The PDK used here is IHP SG13G2 with a modified .lib file: the timing, capacitance and power values were changed, while the .lef, .gds and wire RC files are unchanged. All results below are for the modified .lib, and differ from what the original PDK gives.

$ cat src/rtl/mux4_1_stream.sv
// 4-to-1 valid/ready stream merge with round-robin arbitration and one registered output stage.
// Optional per-source saturating transfer counters are enabled by defining MUX_STATS_EN.
module mux4_1_stream #(
  parameter int unsigned WIDTH = 16,
  parameter int unsigned CNT_W = 16
) (
  input  logic             clk,
  input  logic             rst,
  input  logic [WIDTH-1:0] in_data0,
  input  logic [WIDTH-1:0] in_data1,
  input  logic [WIDTH-1:0] in_data2,
  input  logic [WIDTH-1:0] in_data3,
  input  logic [3:0]       in_valid,
  output logic [3:0]       in_ready,
  output logic [WIDTH-1:0] out_data,
  output logic [1:0]       out_src,
  output logic             out_valid,
  input  logic             out_ready
`ifdef MUX_STATS_EN
  ,
  input  logic [1:0]       stat_sel,
  output logic [CNT_W-1:0] stat_count
`endif
);

  typedef enum logic {StEmpty, StFull} state_e;

  state_e           r_state;
  logic [WIDTH-1:0] r_data;
  logic [1:0]       r_src;
  logic [1:0]       r_rr_ptr;

  logic             w_load;
  logic             w_any;
  logic [1:0]       w_grant_idx;
  logic [3:0]       w_grant;
  logic             w_xfer;
  logic [WIDTH-1:0] w_mux_data;

  assign w_load = (r_state == StEmpty) || out_ready;

  // Scan from the round-robin pointer; first requester wins.
  always_comb begin
    logic [1:0] w_scan;
    w_any       = 1'b0;
    w_grant_idx = r_rr_ptr;
    w_scan      = r_rr_ptr;
    for (int i = 0; i < 4; i++) begin
      w_scan = r_rr_ptr + 2'(i);
      if (!w_any && in_valid[w_scan]) begin
        w_any       = 1'b1;
        w_grant_idx = w_scan;
      end
    end
  end

  always_comb begin
    w_grant = 4'b0000;
    if (w_any) begin
      w_grant[w_grant_idx] = 1'b1;
    end
  end

  assign w_xfer   = w_load && w_any && !rst;
  assign in_ready = w_xfer ? w_grant : 4'b0000;

  always_comb begin
    w_mux_data = in_data0;
    unique case (w_grant_idx)
      2'd0: w_mux_data = in_data0;
      2'd1: w_mux_data = in_data1;
      2'd2: w_mux_data = in_data2;
      2'd3: w_mux_data = in_data3;
      default: w_mux_data = in_data0;
    endcase
  end

  always_ff @(posedge clk) begin
    if (rst) begin
      r_state  <= StEmpty;
      r_data   <= '0;
      r_src    <= 2'd0;
      r_rr_ptr <= 2'd0;
    end else begin
      case (r_state)
        StEmpty: begin
          if (w_xfer) begin
            r_state  <= StFull;
            r_data   <= w_mux_data;
            r_src    <= w_grant_idx;
            r_rr_ptr <= w_grant_idx + 2'd1;
          end
        end
        StFull: begin
          if (out_ready) begin
            if (w_xfer) begin
              r_data   <= w_mux_data;
              r_src    <= w_grant_idx;
              r_rr_ptr <= w_grant_idx + 2'd1;
            end else begin
              r_state <= StEmpty;
            end
          end
        end
        default: r_state <= StEmpty;
      endcase
    end
  end

  assign out_valid = (r_state == StFull);
  assign out_data  = r_data;
  assign out_src   = r_src;

`ifdef MUX_STATS_EN
  logic [CNT_W-1:0] r_cnt [4];

  always_ff @(posedge clk) begin
    if (rst) begin
      for (int k = 0; k < 4; k++) begin
        r_cnt[k] <= '0;
      end
    end else if (w_xfer && (r_cnt[w_grant_idx] != {CNT_W{1'b1}})) begin
      r_cnt[w_grant_idx] <= r_cnt[w_grant_idx] + 1'b1;
    end
  end

  assign stat_count = r_cnt[stat_sel];
`endif

endmodule
$ cat config.mk
export PLATFORM = ihp-sg13g2
export DESIGN_NAME = mux4_1_stream
export DESIGN_NICKNAME = d
export VERILOG_FILES = /design/src/rtl/mux4_1_stream.sv
export SDC_FILE = /design/constraint.sdc
export NUM_CORES = 1
export LEC_CHECK = 0
export CAP_MARGIN = 30
export CORE_MARGIN = 20
export CORE_UTILIZATION = 65
export CTS_BUF_LIST = sg13g2_buf_8
export CTS_CLUSTER_DIAMETER = 30
export DETAILED_ROUTE_END_ITERATION = 10
export DONT_BUFFER_PORTS = 1
export GPL_TIMING_DRIVEN = 1
export LIB_FILES = /design/modified/sg13g2_stdcell_typ_1p20V_25C.lib
export PLACE_DENSITY_LB_ADDON = 0.1
export SLEW_MARGIN = 30
export SYNTH_ARGS = -nofsm -noshare
export SYNTH_HDL_FRONTEND = slang
export SYNTH_SLANG_ARGS = --single-unit
$ cat constraint.sdc
create_clock -name clk -period 3.2 [get_ports clk]
set_clock_uncertainty 0.2 [all_clocks]
set_input_delay 0.96 -clock clk [delete_from_list [all_inputs] [get_ports clk]]
set_output_delay 0.96 -clock clk [all_outputs]
set_load 0.02 [all_outputs]
$ cat ihp-sg13g2_excerpts/config.mk
# Excerpt of ihp-sg13g2/config.mk
# The design's config.mk overrides what is set with ?=.
export DONT_USE_CELLS += \
sg13g2_lgcp_1 \
sg13g2_sighold \
sg13g2_slgcp_1 \
sg13g2_dfrbp_2
export IO_PLACER_V ?= Metal2
export IO_PLACER_H ?= Metal3
export MIN_ROUTING_LAYER    ?= Metal2
export MAX_ROUTING_LAYER    ?= Metal5
$ cat ihp-sg13g2_excerpts/tech.lef
# Excerpt of ihp-sg13g2/lef/sg13g2_tech.lef
LAYER Metal1
  TYPE ROUTING ;
  DIRECTION HORIZONTAL ;
  PITCH 0.42 ;
  WIDTH 0.16 ;
END Metal1
LAYER Metal2
  TYPE ROUTING ;
  DIRECTION VERTICAL ;
  PITCH 0.48 ;
  WIDTH 0.20 ;
END Metal2
LAYER Metal3
  TYPE ROUTING ;
  DIRECTION HORIZONTAL ;
  PITCH 0.42 ;
  WIDTH 0.20 ;
END Metal3
LAYER Metal4
  TYPE ROUTING ;
  DIRECTION VERTICAL ;
  PITCH 0.48 ;
  WIDTH 0.20 ;
END Metal4
LAYER Metal5
  TYPE ROUTING ;
  DIRECTION HORIZONTAL ;
  PITCH 0.42 ;
  WIDTH 0.20 ;
END Metal5
# Excerpt of ihp-sg13g2/lef/sg13g2_stdcell.lef
SITE CoreSite
  CLASS CORE ;
  SIZE 0.48 BY 3.78 ;
END CoreSite
$ cat ihp-sg13g2_excerpts/setRC.tcl
# Excerpt of ihp-sg13g2/setRC.tcl
# kohm/um and pF/um, for estimates until the routed wires are extracted.
set_layer_rc -layer Metal2 -resistance 2.53519E-03 -capacitance 1.69121E-04
set_layer_rc -layer Metal3 -resistance 1.54329E-03 -capacitance 1.82832E-04
set_layer_rc -layer Metal4 -resistance 6.31424E-04 -capacitance 1.66454E-04
set_layer_rc -layer Metal5 -resistance 6.84051E-04 -capacitance 8.57431E-05
set_wire_rc -signal -resistance 2.07259E-03 -capacitance 1.73072E-04
set_wire_rc -clock -resistance 2.48603E-03 -capacitance 1.44812E-04
$ cat ihp-sg13g2_excerpts/modified/cells.lib
/* Modified .lib (not the original IHP SG13G2 values) */
/* An excerpt, not the whole library; the values are the modified ones that the flow read. It holds,
   for a selection of cell families, the type with the most instances after synthesis of the first
   run. Some cells of the worst setup path after synthesis of the first run are included. Delay
   tables are given for some arcs of that path, cut to the rows and columns near its slews and
   loads. Of an arc's conditions, only those that set its delay on the path are kept. Further tables
   are examples, with their first few index points only. Other cells, attributes and tables are
   omitted. */
/* /design/modified/sg13g2_stdcell_typ_1p20V_25C.lib (modified) */
library (sg13g2_stdcell_typ_1p20V_25C) {
  delay_model : table_lookup;
  capacitive_load_unit (1,pf);
  leakage_power_unit : "1pW";
  time_unit : "1ns";
  voltage_unit : "1V";
  nom_voltage : 1.2;
  power_lut_template (POWER_7x7ds1) {
    variable_1 : input_transition_time;
    variable_2 : total_output_net_capacitance;
  }
  lu_table_template (TIMING_DELAY_7x7ds1) {
    variable_1 : input_net_transition;
    variable_2 : total_output_net_capacitance;
  }
  power_lut_template (passive_POWER_7x1ds1) {
    variable_1 : input_transition_time;
  }
  cell (sg13g2_a21o_1) {
    area : 12.7008;
    pin (X) {
      direction : "output";
      function : "((A1*A2)+B1)";
      max_capacitance : 0.3;
      timing () {
        related_pin : "A2";
        timing_sense : positive_unate;
        timing_type : combinational;
        when : "!B1";
        cell_fall (TIMING_DELAY_7x7ds1) {
          index_1 ("0.0186, 0.0966, 0.174");
          index_2 ("0.001, 0.0234");
          values ( \
            "0.0703871, 0.115523", \
            "0.0922628, 0.137859", \
            "0.107487, 0.154047" \
          );
        }
      }
    }
    pin (A1) {
      direction : "input";
      capacitance : 0.00239147;
    }
    pin (A2) {
      direction : "input";
      capacitance : 0.00247046;
    }
    pin (B1) {
      direction : "input";
      capacitance : 0.00231583;
    }
  }
  cell (sg13g2_a221oi_1) {
    area : 14.5152;
    cell_leakage_power : 121.549;
    pin (Y) {
      direction : "output";
      function : "!((A1*A2)+(B1*B2)+C1)";
      max_capacitance : 0.3;
    }
    pin (A1) {
      direction : "input";
      capacitance : 0.00261056;
    }
    pin (A2) {
      direction : "input";
      capacitance : 0.00264217;
    }
    pin (B1) {
      direction : "input";
      capacitance : 0.00257359;
    }
    pin (B2) {
      direction : "input";
      capacitance : 0.00265812;
    }
    pin (C1) {
      direction : "input";
      capacitance : 0.00251319;
    }
  }
  cell (sg13g2_and2_1) {
    area : 9.072;
    cell_leakage_power : 123.849;
    pin (X) {
      direction : "output";
      function : "(A*B)";
      max_capacitance : 0.3;
      timing () {
        related_pin : "B";
        timing_sense : positive_unate;
        timing_type : combinational;
        cell_fall (TIMING_DELAY_7x7ds1) {
          index_1 ("0.0186, 0.0966");
          index_2 ("0.001, 0.0234");
          values ( \
            "0.0423969, 0.0813958", \
            "0.0671825, 0.106962" \
          );
        }
      }
    }
    pin (A) {
      direction : "input";
      capacitance : 0.00236458;
    }
    pin (B) {
      direction : "input";
      capacitance : 0.00235859;
    }
  }
  cell (sg13g2_buf_2) {
    area : 9.072;
    cell_leakage_power : 123.451;
    pin (X) {
      direction : "output";
      function : "A";
      max_capacitance : 0.6;
      timing () {
        related_pin : "A";
        timing_sense : positive_unate;
        timing_type : combinational;
        cell_fall (TIMING_DELAY_7x7ds1) {
          index_1 ("0.0186, 0.0966");
          index_2 ("0.001, 0.0468");
          values ( \
            "0.0433439, 0.0870233", \
            "0.0691034, 0.113706" \
          );
        }
      }
    }
    pin (A) {
      direction : "input";
      capacitance : 0.0031955;
    }
  }
  cell (sg13g2_dfrbpq_1) {
    area : 48.9888;
    cell_leakage_power : 290.994;
    pin (Q) {
      direction : "output";
      function : "IQ";
      max_capacitance : 0.3;
      timing () {
        related_pin : "CLK";
        timing_sense : non_unate;
        timing_type : rising_edge;
        cell_rise (TIMING_DELAY_7x7ds1) {
          index_1 ("0.0186, 0.0966");
          index_2 ("0.001, 0.0234");
          values ( \
            "0.0890978, 0.126287", \
            "0.110513, 0.14803" \
          );
        }
      }
    }
    pin (CLK) {
      direction : "input";
      capacitance : 0.00254811;
      internal_power () {
        rise_power (passive_POWER_7x1ds1) {
          index_1 ("0.0186, 0.0966");
          values ( \
            "0.00817463, 0.00788877" \
          );
        }
      }
    }
    pin (D) {
      direction : "input";
      capacitance : 0.00130605;
    }
    pin (RESET_B) {
      direction : "input";
      capacitance : 0.00467973;
    }
    ff (IQ,IQN) {
      clear : "RESET_B'";
      clocked_on : "CLK";
      next_state : "D";
    }
  }
  cell (sg13g2_inv_1) {
    area : 5.4432;
    cell_leakage_power : 49.7725;
    pin (Y) {
      direction : "output";
      function : "!(A)";
      max_capacitance : 0.3;
      timing () {
        related_pin : "A";
        timing_sense : negative_unate;
        timing_type : combinational;
        cell_rise (TIMING_DELAY_7x7ds1) {
          index_1 ("0.0186, 0.0966");
          index_2 ("0.001, 0.0234, 0.039");
          values ( \
            "0.0137783, 0.0568809, 0.0858518", \
            "0.0266884, 0.0853439, 0.115469" \
          );
        }
      }
      internal_power () {
        related_pin : "A";
        rise_power (POWER_7x7ds1) {
          index_1 ("0.0186, 0.0966, 0.174");
          index_2 ("0.001, 0.0234, 0.039");
          values ( \
            "0.0013058, 0.00167918, 0.00167404", \
            "0.00130541, 0.00147133, 0.00153726", \
            "0.0014632, 0.00142343, 0.00146326" \
          );
        }
      }
    }
    pin (A) {
      direction : "input";
      capacitance : 0.00246601;
    }
  }
  cell (sg13g2_nand2b_1) {
    area : 9.072;
    pin (Y) {
      direction : "output";
      function : "!(!A_N*B)";
      max_capacitance : 0.3;
      timing () {
        related_pin : "A_N";
        timing_sense : positive_unate;
        timing_type : combinational;
        cell_fall (TIMING_DELAY_7x7ds1) {
          index_1 ("0.0186, 0.0966");
          index_2 ("0.001, 0.0234");
          values ( \
            "0.0494937, 0.125362", \
            "0.0749379, 0.151275" \
          );
        }
      }
    }
    pin (A_N) {
      direction : "input";
      capacitance : 0.00235429;
    }
    pin (B) {
      direction : "input";
      capacitance : 0.00317664;
    }
  }
  cell (sg13g2_nand3_1) {
    area : 9.072;
    cell_leakage_power : 75.8508;
    pin (Y) {
      direction : "output";
      function : "!(A*B*C)";
      max_capacitance : 0.3;
    }
    pin (A) {
      direction : "input";
      capacitance : 0.00302376;
    }
    pin (B) {
      direction : "input";
      capacitance : 0.00315996;
    }
    pin (C) {
      direction : "input";
      capacitance : 0.00312813;
    }
  }
  cell (sg13g2_nor2b_1) {
    area : 9.072;
    pin (Y) {
      direction : "output";
      function : "!(A+!B_N)";
      max_capacitance : 0.3;
      timing () {
        related_pin : "A";
        timing_sense : negative_unate;
        timing_type : combinational;
        cell_rise (TIMING_DELAY_7x7ds1) {
          index_1 ("0.0186, 0.0966, 0.174");
          index_2 ("0.001, 0.0234, 0.039");
          values ( \
            "0.0307301, 0.146237, 0.224683", \
            "0.0506811, 0.176923, 0.255469", \
            "0.0614362, 0.206018, 0.285803" \
          );
        }
      }
    }
    pin (A) {
      direction : "input";
      capacitance : 0.00347894;
    }
    pin (B_N) {
      direction : "input";
      capacitance : 0.00269646;
    }
  }
  cell (sg13g2_nor3_1) {
    area : 9.072;
    cell_leakage_power : 106.494;
    pin (Y) {
      direction : "output";
      function : "!(A+B+C)";
      max_capacitance : 0.3;
      internal_power () {
        related_pin : "C";
        rise_power (POWER_7x7ds1) {
          index_1 ("0.0186, 0.0966, 0.174");
          index_2 ("0.001, 0.0234");
          values ( \
            "0.00330499, 0.00366853", \
            "0.00315479, 0.00342985", \
            "0.00328582, 0.0033678" \
          );
        }
      }
    }
    pin (A) {
      direction : "input";
      capacitance : 0.00358307;
    }
    pin (B) {
      direction : "input";
      capacitance : 0.00359649;
    }
    pin (C) {
      direction : "input";
      capacitance : 0.00344952;
    }
  }
  cell (sg13g2_o21ai_1) {
    area : 9.072;
    cell_leakage_power : 149.435;
    pin (Y) {
      direction : "output";
      function : "!((A1+A2)*B1)";
      max_capacitance : 0.3;
      timing () {
        related_pin : "A1";
        timing_sense : negative_unate;
        timing_type : combinational;
        cell_rise (TIMING_DELAY_7x7ds1) {
          index_1 ("0.0186, 0.0966, 0.174");
          index_2 ("0.001, 0.0234");
          values ( \
            "0.0360944, 0.120759", \
            "0.0514881, 0.138257", \
            "0.0614974, 0.153233" \
          );
        }
      }
    }
    pin (A1) {
      direction : "input";
      capacitance : 0.00330412;
    }
    pin (A2) {
      direction : "input";
      capacitance : 0.00327379;
    }
    pin (B1) {
      direction : "input";
      capacitance : 0.00314544;
    }
  }
  cell (sg13g2_or4_1) {
    area : 14.5152;
    cell_leakage_power : 91.8407;
    pin (X) {
      direction : "output";
      function : "(A+B+C+D)";
      max_capacitance : 0.3;
      timing () {
        related_pin : "A";
        timing_sense : positive_unate;
        timing_type : combinational;
        cell_rise (TIMING_DELAY_7x7ds1) {
          index_1 ("0.0186, 0.0966, 0.174");
          index_2 ("0.001, 0.0234");
          values ( \
            "0.047285, 0.0960337", \
            "0.077441, 0.126083", \
            "0.0982793, 0.147785" \
          );
        }
      }
    }
    pin (A) {
      direction : "input";
      capacitance : 0.00238082;
    }
    pin (B) {
      direction : "input";
      capacitance : 0.00229738;
    }
    pin (C) {
      direction : "input";
      capacitance : 0.00226724;
    }
    pin (D) {
      direction : "input";
      capacitance : 0.00219171;
    }
  }
  cell (sg13g2_tiehi) {
    area : 7.2576;
    cell_leakage_power : 51.6788;
    pin (L_HI) {
      direction : "output";
      function : "1";
    }
  }
}
The following results are with the modified .lib, not the original.
-- Use of the excerpt's cells after synthesis of the first run
- cells by type (library cell ; number ; total area (µm²)):
    inv_1 ; 52 ; 283.0
    nor3_1 ; 33 ; 299.4
    dfrbpq_1 ; 21 ; 1028.8
    o21ai_1 ; 21 ; 190.5
    a221oi_1 ; 18 ; 261.3
    nand3_1 ; 17 ; 154.2
    or4_1 ; 16 ; 232.2
    buf_2 ; 11 ; 99.8
    nand2b_1 ; 6 ; 54.4
    a21o_1 ; 3 ; 38.1
    and2_1 ; 3 ; 27.2
    nor2b_1 ; 3 ; 27.2
    tiehi ; 1 ; 7.3
    other types (17) ; 56 ; 600.6
    total ; 261 ; 3304.0

-- Slew, load and delay along the worst setup path after synthesis of the first run
Ideal clock, no wire load.
- path kind: input to output
- arrival at the input port: 0.9600 ns
- arcs (library cell ; timing arc ; transitions ; input transition (ns) ; fanout ; load capacitance (pF) ; arc delay (ns)):
    nand2b_1 ; A_N to Y ; fall to fall ; 0.0000 ; 1 ; 0.0024 ; 0.0483
    a21o_1 ; A2 to X ; fall to fall ; 0.0236 ; 2 ; 0.0054 ; 0.0806
    and2_1 ; B to X ; fall to fall ; 0.0242 ; 1 ; 0.0031 ; 0.0479
    buf_2 ; A to X ; fall to fall ; 0.0150 ; 10 ; 0.0265 ; 0.0665
    buf_2 ; A to X ; fall to fall ; 0.0374 ; 10 ; 0.0261 ; 0.0736
    a21o_1 ; A2 to X ; fall to fall ; 0.0372 ; 2 ; 0.0068 ; 0.0873
    nor2b_1 ; A to Y ; fall to rise ; 0.0270 ; 1 ; 0.0200 ; 0.1318
- arrival time: 1.4960 ns
- required time: 2.0400 ns
- setup slack: 0.5440 ns

The following results are with the modified .lib, not the original.
==> results.toml, run 1 <==
[run_status]
run_status = "finished clean"

[floorplanning]
die-area_sq_um = 12390
fp-row-count = 18
num_tap_cells = 0
start_util = 0.6836
core_sq_um = 4834
chipHeight_um = 111.3
die_w_um = 111.3
io-pin-count = 94

[critical_path]
cp.arrival_ns = 1.68
worstReg2RegStart = "out_valid"
cpMaxStageDelayCell = "nor2_1"
critical_path.most_common_cell = "nor2_1"
timing.critical_path.cells = "nor4_2 > nor2_1 > nand2b_2 > buf_1 > nor2_1"
cp_max_fo = 8
critical_path_class = "primary input to output port"
required_ns = 2.04
worst_r2r_endpoint = "out_data[2]"
startpoint_type_of_the_worst_setup_path = "primary input"
max_stage_delay_ns = 0.26
worst-r2r-cell-count = 6
crit_path_end_kind = "output port"
timing.reg2reg.setup_slack_ns = 1.95

[logic_synthesis]
synth_compound_gate_area_share = 0.1636
synth_warnings = 1
synth_comb_area_leader = "simple AND/OR/NAND/NOR gates"
synth_mux_area_frac = 0
synth-simple-area-share = 0.3558
synth_seq_cells = 21
post_synthesis_instance_total = 261
synth_sequential_area_ratio = 0.3114
mappedNetlistArea_sq_um = 3304
post_synth_num_cell_types = 30
xor_xnor_share_of_the_synthesized_area = 0
synth.avg_cell_area_sq_um = 12.66

[power]
worst_ir_drop_vdd_v = 0.002771
cellPowerDensity_nw_per_um2 = 188.2
leakage_nw = 81.25
post_layout_power_mw = 0.6649

[place]
globalplace.congestion = 0.5618
dp_hpwl_um = 7033
worst_setup_slack_before_clock_tree_synthesis_ns = 0.3789
count_of_input_and_output_buffers = 0

[global_route]
grt_max_degree = 40
grt_first_pass_wirelength_um = 13040
grt.overflow.total = 0
number_of_antenna_violations_at_the_first_check_in_global_routing = 0
global_route.usage.total = 0.09759
grt_pass1_vias = 1911

[cts]
cts-root-to-sink-buffers = 2
numClockSinks = 21
htreeDepth = 2
cts_setup_buffers = 0
ctsRootBufferMaster = "buf_8"
cts_tree = "done"
clk_pin_slew_ns = 0.02
post_cts.resized_instances = 0
cts.hold.buffers_added = 0
numCtsBuffers = 5
worst_skew_pair.late_latency_ns = 0.10

[timing]
fanout_violations = 0
slew_margin_rel = 0.8697
clock.fmax_mhz = 352.7
setup_slack_ns = 0.3647
post-route-period-util = 0.8860
final-hold-violation-count = 0
worst-slew-pin-transition_ns = 0.3266
finalSetupTns_ns = 0
final_max_slew_viol_count = 0
rsz_0062_raised_after_global_routing = "false"
timing.final.setup_violations = 0
hold-worst-slack_ns = 0.01072
min_period_ns = 2.835

[min_path]
timing.hold.worst_path_depth = 2
min-delay-path-class = "flop to flop"
whs_endpoint = "out_src[1]"
min-delay-start = "out_src[1]"

[detailed_routing]
route.vias.total = 1941
drcViolationCount = 0
drt_iter0_drc = 188
total_routed_length_um = 8660
vias_per_cell = 6.625
detail_route.first_pass.iterations = 4
antenna_nets_post_route = 0
detail_route.wl_per_cell_um = 29.56

[finish]
final_common_cell = "inv_1"
synthToLayoutAreaGrowth_pct = 6.919
layout_common_cells = "inv_1, nor3_1, buf_1"
diodes = 0
post_route_cells_drive_above_1_share = 0.03413
nets = 363

[job]
drv.max_cap_violation_count = 0
==> metal layers <==
layer   GRT usage  wire, um
Metal5          0         0
Metal4          0       449
Metal3     0.1472      3843
Metal2     0.2579      4367
==> cell type report <==
class	count	area, sq um
multi-input combinational	161	1716
tie	21	152.4
timing repair buffer	30	217.7
clock buffer	5	117.9
sequential	21	1029
inverter	52	283.0
fill	237	1301
clock inverter	3	16.33
==> power breakdown <==
part / switching, mW / internal, mW
sequential: 0.0380 / 0.301
clock: 0.0752 / 0.102
combinational: 0.0971 / 0.0519
total: 0.210 / 0.455
==> worst max path at each step <==
stage                start          end
4_1_cts        in_valid[0]  in_ready[1]
6_report       in_valid[1]  in_ready[1]
5_1_grt        in_valid[1]  in_ready[1]
2_1_floorplan  in_valid[1]  in_ready[0]
3_3_place_gp   in_valid[0]  in_ready[1]
3_5_place_dp   in_valid[3]  in_ready[1]
==> state kept, by name, indices dropped and copies added (netlist names) <==
register,cells
out_valid,1
out_data,16
r_rr_ptr,2
out_src,2
==> through the flow <==
step | utilization | area (sq um) | cells
after global routing | 0.7309 | 3533 | 293
final | 0.7309 | 3533 | 293
after CTS | 0.7309 | 3533 | 293
after detailed placement | 0.7031 | 3398 | 285
after global placement | 0.7031 | 3398 | 285
after floorplan | - | 3449 | 281
==> worst max-delay path, delay by kind of cell <==
kind	cells	cell delay [ns]
AND/OR/NAND/NOR	4	0.60
buffers and inverters	1	0.12
==> synthesized netlist by cell type, drive strengths merged <==
cell / n / area (sq um)
inv: 52 / 283.0
nor3: 33 / 299.4
buf: 26 / 268.5
dfrbpq: 21 / 1029
o21ai: 21 / 190.5
a221oi: 18 / 261.3
nor4: 18 / 206.8
nand3: 17 / 154.2
or4: 16 / 232.2
nor2: 8 / 61.69
nand2b: 7 / 68.95
a21oi: 5 / 50.80
nor2b: 4 / 39.92
a21o: 3 / 38.10
and2: 3 / 27.22
nand2: 2 / 14.52
nand4: 2 / 21.77
and4: 1 / 14.52
nand3b: 1 / 12.70
or2: 1 / 9.072
or3: 1 / 12.70
tiehi: 1 / 7.258
==> cells by family (layout without fill, tap and decap cells) <==
family,Yosys count,count (layout)
and+or+nand+nor,114,114
buffers and inverters,78,90
AOI/OAI and AO/OA,47,47
DFF,21,21
other,1,21
Note: power is estimated with default switching activity, not from simulation.
==> run 2: changes to the inputs <==
Settings changed: REMOVE_ABC_BUFFERS set to 1.
Clock period 3.2 ns to 3.4 ns, I/O delays scaled along.
The following results are with the modified .lib, not the original.
==> run 2 against run 1 <==
Net effect: sequential share of layout area grew 0.24 points; clock power shrank 7%; first-iteration DRC count shrank 34%; final cell count shrank 1.4%; non-clock buffer count shrank 4; wire length shrank 2.4%; global-route usage shrank 0.24 points; critical path type unchanged; flip-flop and latch count is the same; utilization shrank 0.60 points; combinational power shrank 7%; sequential power shrank 5.9%; largest cell class unchanged; die area is the same.
==> results.toml, run 2 (synthesized netlist as in run 1, its figures left out) <==
[run_status]
run_status = "finished clean"

[detailed_routing]
drcViolationCount = 0
route.vias.total = 1882
antenna_nets_post_route = 0
total_routed_length_um = 8456
metal2_length_um = 4200
detail_route.wl_per_cell_um = 29.26
drt_iter0_drc = 124
metal3_wirelength_um = 3793
route.metal4.wl_um = 462
detail_route.first_pass.iterations = 4
vias_per_cell = 6.512

[finish]
final_core_utilization = 0.7249
synthToLayoutAreaGrowth_pct = 6.041
final_common_cell = "inv_1"
layout_common_cells = "inv_1, nor3_1, buf_1"
max_ffs_per_register = 16
layout.filler_cells = 241
nets = 359
post_route_cells_drive_above_1_share = 0.03460
diodes = 0

[floorplanning]
die-area_sq_um = 12390
num_tap_cells = 0
io-pin-count = 94
start_util = 0.6836
core_sq_um = 4834
chipHeight_um = 111.3
fp-row-count = 18
die_w_um = 111.3

[global_route]
grt.overflow.total = 0
grt_first_pass_wirelength_um = 12900
grt_pass1_vias = 1907
number_of_antenna_violations_at_the_first_check_in_global_routing = 0
grt_max_degree = 40
global_route.usage.total = 0.09515

[cts]
numClockSinks = 21
numCtsBuffers = 5
post_cts.resized_instances = 0
cts-root-to-sink-buffers = 2
cts_tree = "done"
worst_skew_pair.late_latency_ns = 0.10
htreeDepth = 2
cts.hold.buffers_added = 0
clk_pin_slew_ns = 0.02
cts_setup_buffers = 0
ctsRootBufferMaster = "buf_8"

[job]
drv.max_cap_violation_count = 0

[critical_path]
worst_r2r_endpoint = "out_data[9]"
startpoint_type_of_the_worst_setup_path = "primary input"
cp.arrival_ns = 1.79
worst-r2r-cell-count = 6
crit_path_end_kind = "output port"
worstReg2RegStart = "r_rr_ptr[0]"
critical_path_class = "primary input to output port"
required_ns = 2.18
startpoint = "in_valid[0]"
timing.critical_path.to = "in_ready[3]"
cp_max_fo = 7
timing.reg2reg.setup_slack_ns = 2.15

[power]
leakage_nw = 82.36
switching_power_mw = 0.1953
cellPowerDensity_nw_per_um2 = 177.6
power.share.switching = 0.3138
power_report.internal_total_mw = 0.4270
power_frac_seq = 0.513
worst_ir_drop_vdd_v = 0.002018
share_clk_of_total_power = 0.265
combinational_cell_fraction_of_total_power = 0.222

[timing]
final-hold-violation-count = 0
timing.final.setup_violations = 0
min_period_ns = 3.007
final_max_slew_viol_count = 0
rsz_0062_raised_after_global_routing = "false"
post-route-period-util = 0.8843
fanout_violations = 0
clock.fmax_mhz = 332.6
slew_margin_rel = 0.8768
worst-slew-pin-transition_ns = 0.3090
finalSetupTns_ns = 0
setup_slack_ns = 0.3935

[min_path]
min-delay-path-class = "flop to flop"

[place]
count_of_input_and_output_buffers = 0
globalplace.congestion = 0.5472
dp_hpwl_um = 6805
worst_setup_slack_before_clock_tree_synthesis_ns = 0.3705
## run 2: worst max-delay path, cell delays in order
cell and delay [ns]:
nand2b_1 0.05, o21ai_1 0.15, nand4_1 0.30, nor2_1 0.25
## run 2: worst min path at each step
stage                           from          to  cells after the start
after floorplan           out_src[0]  out_src[0]                      2
after global placement    out_src[1]  out_src[1]                      2
after detailed placement  out_src[1]  out_src[1]                      2
after CTS                 out_src[1]  out_src[1]                      2
after global routing      out_src[1]  out_src[1]                      2
final                     out_src[1]  out_src[1]                      2
## run 2: power groups by stage
stage	combinational (mW)	clock, mW	sequential (mW)
after global routing	0.155	0.178	0.323
after floorplan	0.0963	0	0.313
after global placement	0.133	0	0.321
final	0.138	0.165	0.319
after detailed placement	0.135	0	0.322
after CTS	0.136	0.167	0.321
## run 2: cell type report
cell class	instances	area [sq um]	area share
clock buffer	5	117.9	0.03366
timing repair buffer	26	188.7	0.05386
inverter	52	283.0	0.08079
sequential	21	1029	0.2936
tie	21	152.4	0.04350
clock inverter	3	16.33	0.004661
multi-input combinational	161	1716	0.4899
## run 2: stage by stage
step           total power [mW]  hold WS, ns  instances  instance area, sq um
6_report                 0.6223     0.009355        289                  3504
5_1_grt                  0.6555      0.02553        289                  3504
4_1_cts                  0.6239      0.01488        289                  3504
3_5_place_dp             0.4567      0.01207        281                  3369
3_3_place_gp             0.4537     0.006184        281                  3369
2_1_floorplan            0.4095    -0.007120        255                  3181
## run 2: per-layer routing
layer | track usage | share of wire | vias to the layer above
Metal1 | - | - | 972
Metal2 | 0.2496 | 0.50 | 824
Metal3 | 0.1449 | 0.45 | 86
Metal4 | 0 | 0.055 | 0
Metal5 | 0 | 0 | -
==> run 3: changes to the inputs <==
Settings changed: CORE_ASPECT_RATIO set to 1.5, CORE_UTILIZATION 65 to 55, SETUP_SLACK_MARGIN set to 0.02.
The following results are with the modified .lib, not the original.
==> run 3 against run 2 <==
Net effect: design area rose by 0.41%; first-iteration DRC count rose by 52%; clock power barely moved; sequential power barely moved; maximum frequency rose by 5.7%; flip-flop and latch count did not move.
==> results.toml, run 3 (synthesized netlist as in run 1, its figures left out) <==
[run_status]
run_status = "finished clean"

[timing]
final-hold-violation-count = 0
finalSetupTns_ns = 0
final_max_slew_viol_count = 0
min_period_ns = 2.844
post-route-period-util = 0.8364
timing.final.setup_violations = 0
slew_margin_rel = 0.8917
fanout_violations = 0
rsz_0062_raised_after_global_routing = "false"
worst-slew-pin-transition_ns = 0.2715
clock.fmax_mhz = 351.7

[detailed_routing]
antenna_nets_post_route = 0
detail_route.first_pass.iterations = 5
drcViolationCount = 0
detail_route.wl_per_cell_um = 31.47
route.vias.total = 1940
vias_per_cell = 6.667
total_routed_length_um = 9158
drt_iter0_drc = 188

[global_route]
number_of_antenna_violations_at_the_first_check_in_global_routing = 0
global_route.usage.total = 0.09303
grt_max_degree = 40
grt_first_pass_wirelength_um = 13890
grt.overflow.total = 0
grt_pass1_vias = 1939

[place]
globalplace.congestion = 0.5518
dp_hpwl_um = 7245
numPlacedInstances = 283
count_of_input_and_output_buffers = 0

[finish]
final_core_utilization = 0.6167
layout_common_cells = "inv_1, nor3_1, buf_1"
diodes = 0
layout.filler_cells = 334
post_route_cells_drive_above_1_share = 0.03436
stdcell_count = 291
seq_area_sq_um = 1029
nets = 361
final_common_cell = "inv_1"
synthToLayoutAreaGrowth_pct = 6.480
multiInputGateArea_sq_um = 1716
max_ffs_per_register = 16

[critical_path]
startpoint_type_of_the_worst_setup_path = "primary input"
worst-r2r-cell-count = 7
worst_r2r_endpoint = "out_data[1]"
startpoint = "in_valid[3]"
critical_path_class = "primary input to output port"
worstReg2RegStart = "r_rr_ptr[1]"
cp.arrival_ns = 1.62
timing.reg2reg.setup_slack_ns = 2.18
crit_path_end_kind = "output port"
cp_max_fo = 9
required_ns = 2.18

[min_path]
min-delay-start = "out_src[1]"
timing.hold.worst_path_depth = 2
whs_endpoint = "out_src[1]"
min-delay-path-class = "flop to flop"

[cts]
numCtsBuffers = 5
clk_pin_slew_ns = 0.02
ctsRootBufferMaster = "buf_8"
worst_skew_pair.late_latency_ns = 0.10
htreeDepth = 2
cts_setup_buffers = 0
post_cts.resized_instances = 0
cts_tree = "done"
cts-root-to-sink-buffers = 2
cts.hold.buffers_added = 0
numClockSinks = 21

[power]
power_report.internal_total_mw = 0.4276
combinational_cell_fraction_of_total_power = 0.227
power_frac_seq = 0.506
leakage_nw = 125.5
share_clk_of_total_power = 0.266
worst_ir_drop_vdd_v = 0.003141
cellPowerDensity_nw_per_um2 = 179.2
switching_power_mw = 0.2026
power.share.switching = 0.3214

[floorplanning]
chipHeight_um = 134.9
die_w_um = 103.3
die-area_sq_um = 13940
fp-row-count = 24
num_tap_cells = 0
core_sq_um = 5704
start_util = 0.5792
io-pin-count = 94

[job]
drv.max_cap_violation_count = 0
==> run 3: changes by cell type in the layout (fill, tap and decap cells not counted), sizes merged <==
| cell | change |
|---|---|
| buf | +2 |
==> run 3: layer usage <==
| metal | wire (um) | part of all wire | vias to the layer above | global-route usage |
|---|---|---|---|---|
| Metal1 | - | - | 977 | - |
| Metal2 | 4909 | 0.54 | 891 | 0.2595 |
| Metal3 | 3771 | 0.41 | 72 | 0.1284 |
| Metal4 | 476 | 0.052 | 0 | 0.004685 |
| Metal5 | 0 | 0 | - | 0 |
==> run 3: worst max-delay path, stage by stage <==
cell and delay [ns]:
nand3b_1 0.05, and4_1 0.20, nor2_2 0.07, buf_1 0.09, nor2_1 0.18
==> run 3: layout make-up <==
| class | count | share of cell area |
|---|---|---|
| tie cells | 21 | 0.04332 |
| flip-flops and latches | 21 | 0.2924 |
| repair buffers | 28 | 0.05776 |
| inverters | 52 | 0.08045 |
| clock inverters | 3 | 0.004642 |
| clock buffers | 5 | 0.03352 |
| multi-input cells | 161 | 0.4879 |
==> run 3: worst max-delay path by stage <==
stage / to / slack, ns / cells past startpoint
6_report: in_ready[3] / 0.56 / 5
5_1_grt: in_ready[3] / 0.50 / 5
3_3_place_gp: in_ready[3] / 0.57 / 5
3_5_place_dp: in_ready[3] / 0.56 / 5
4_1_cts: in_ready[3] / 0.56 / 5
2_1_floorplan: in_ready[3] / 0.13 / 4
==> run 3: power by group through the flow <==
stage               registers, mW  logic, mW  clock network, mW
floorplan                   0.313     0.0963                  0
global placement            0.322      0.137                  0
detailed placement          0.322      0.139                  0
CTS                         0.321      0.140              0.170
global route                0.323      0.159              0.177
finish                      0.319      0.143              0.168
==> run 3: metrics by stage <==
stage / hold WS (ns) / power (mW) / setup WS, ns / cell area, sq um
floorplan: -0.007120 / 0.4095 / 0.1254 / 3181
global placement: 0.006706 / 0.4589 / 0.5738 / 3384
detailed placement: 0.008864 / 0.4610 / 0.5604 / 3384
CTS: 0.01180 / 0.6311 / 0.5565 / 3518
global route: 0.02107 / 0.6592 / 0.5027 / 3518
finish: 0.006023 / 0.6303 / 0.5564 / 3518
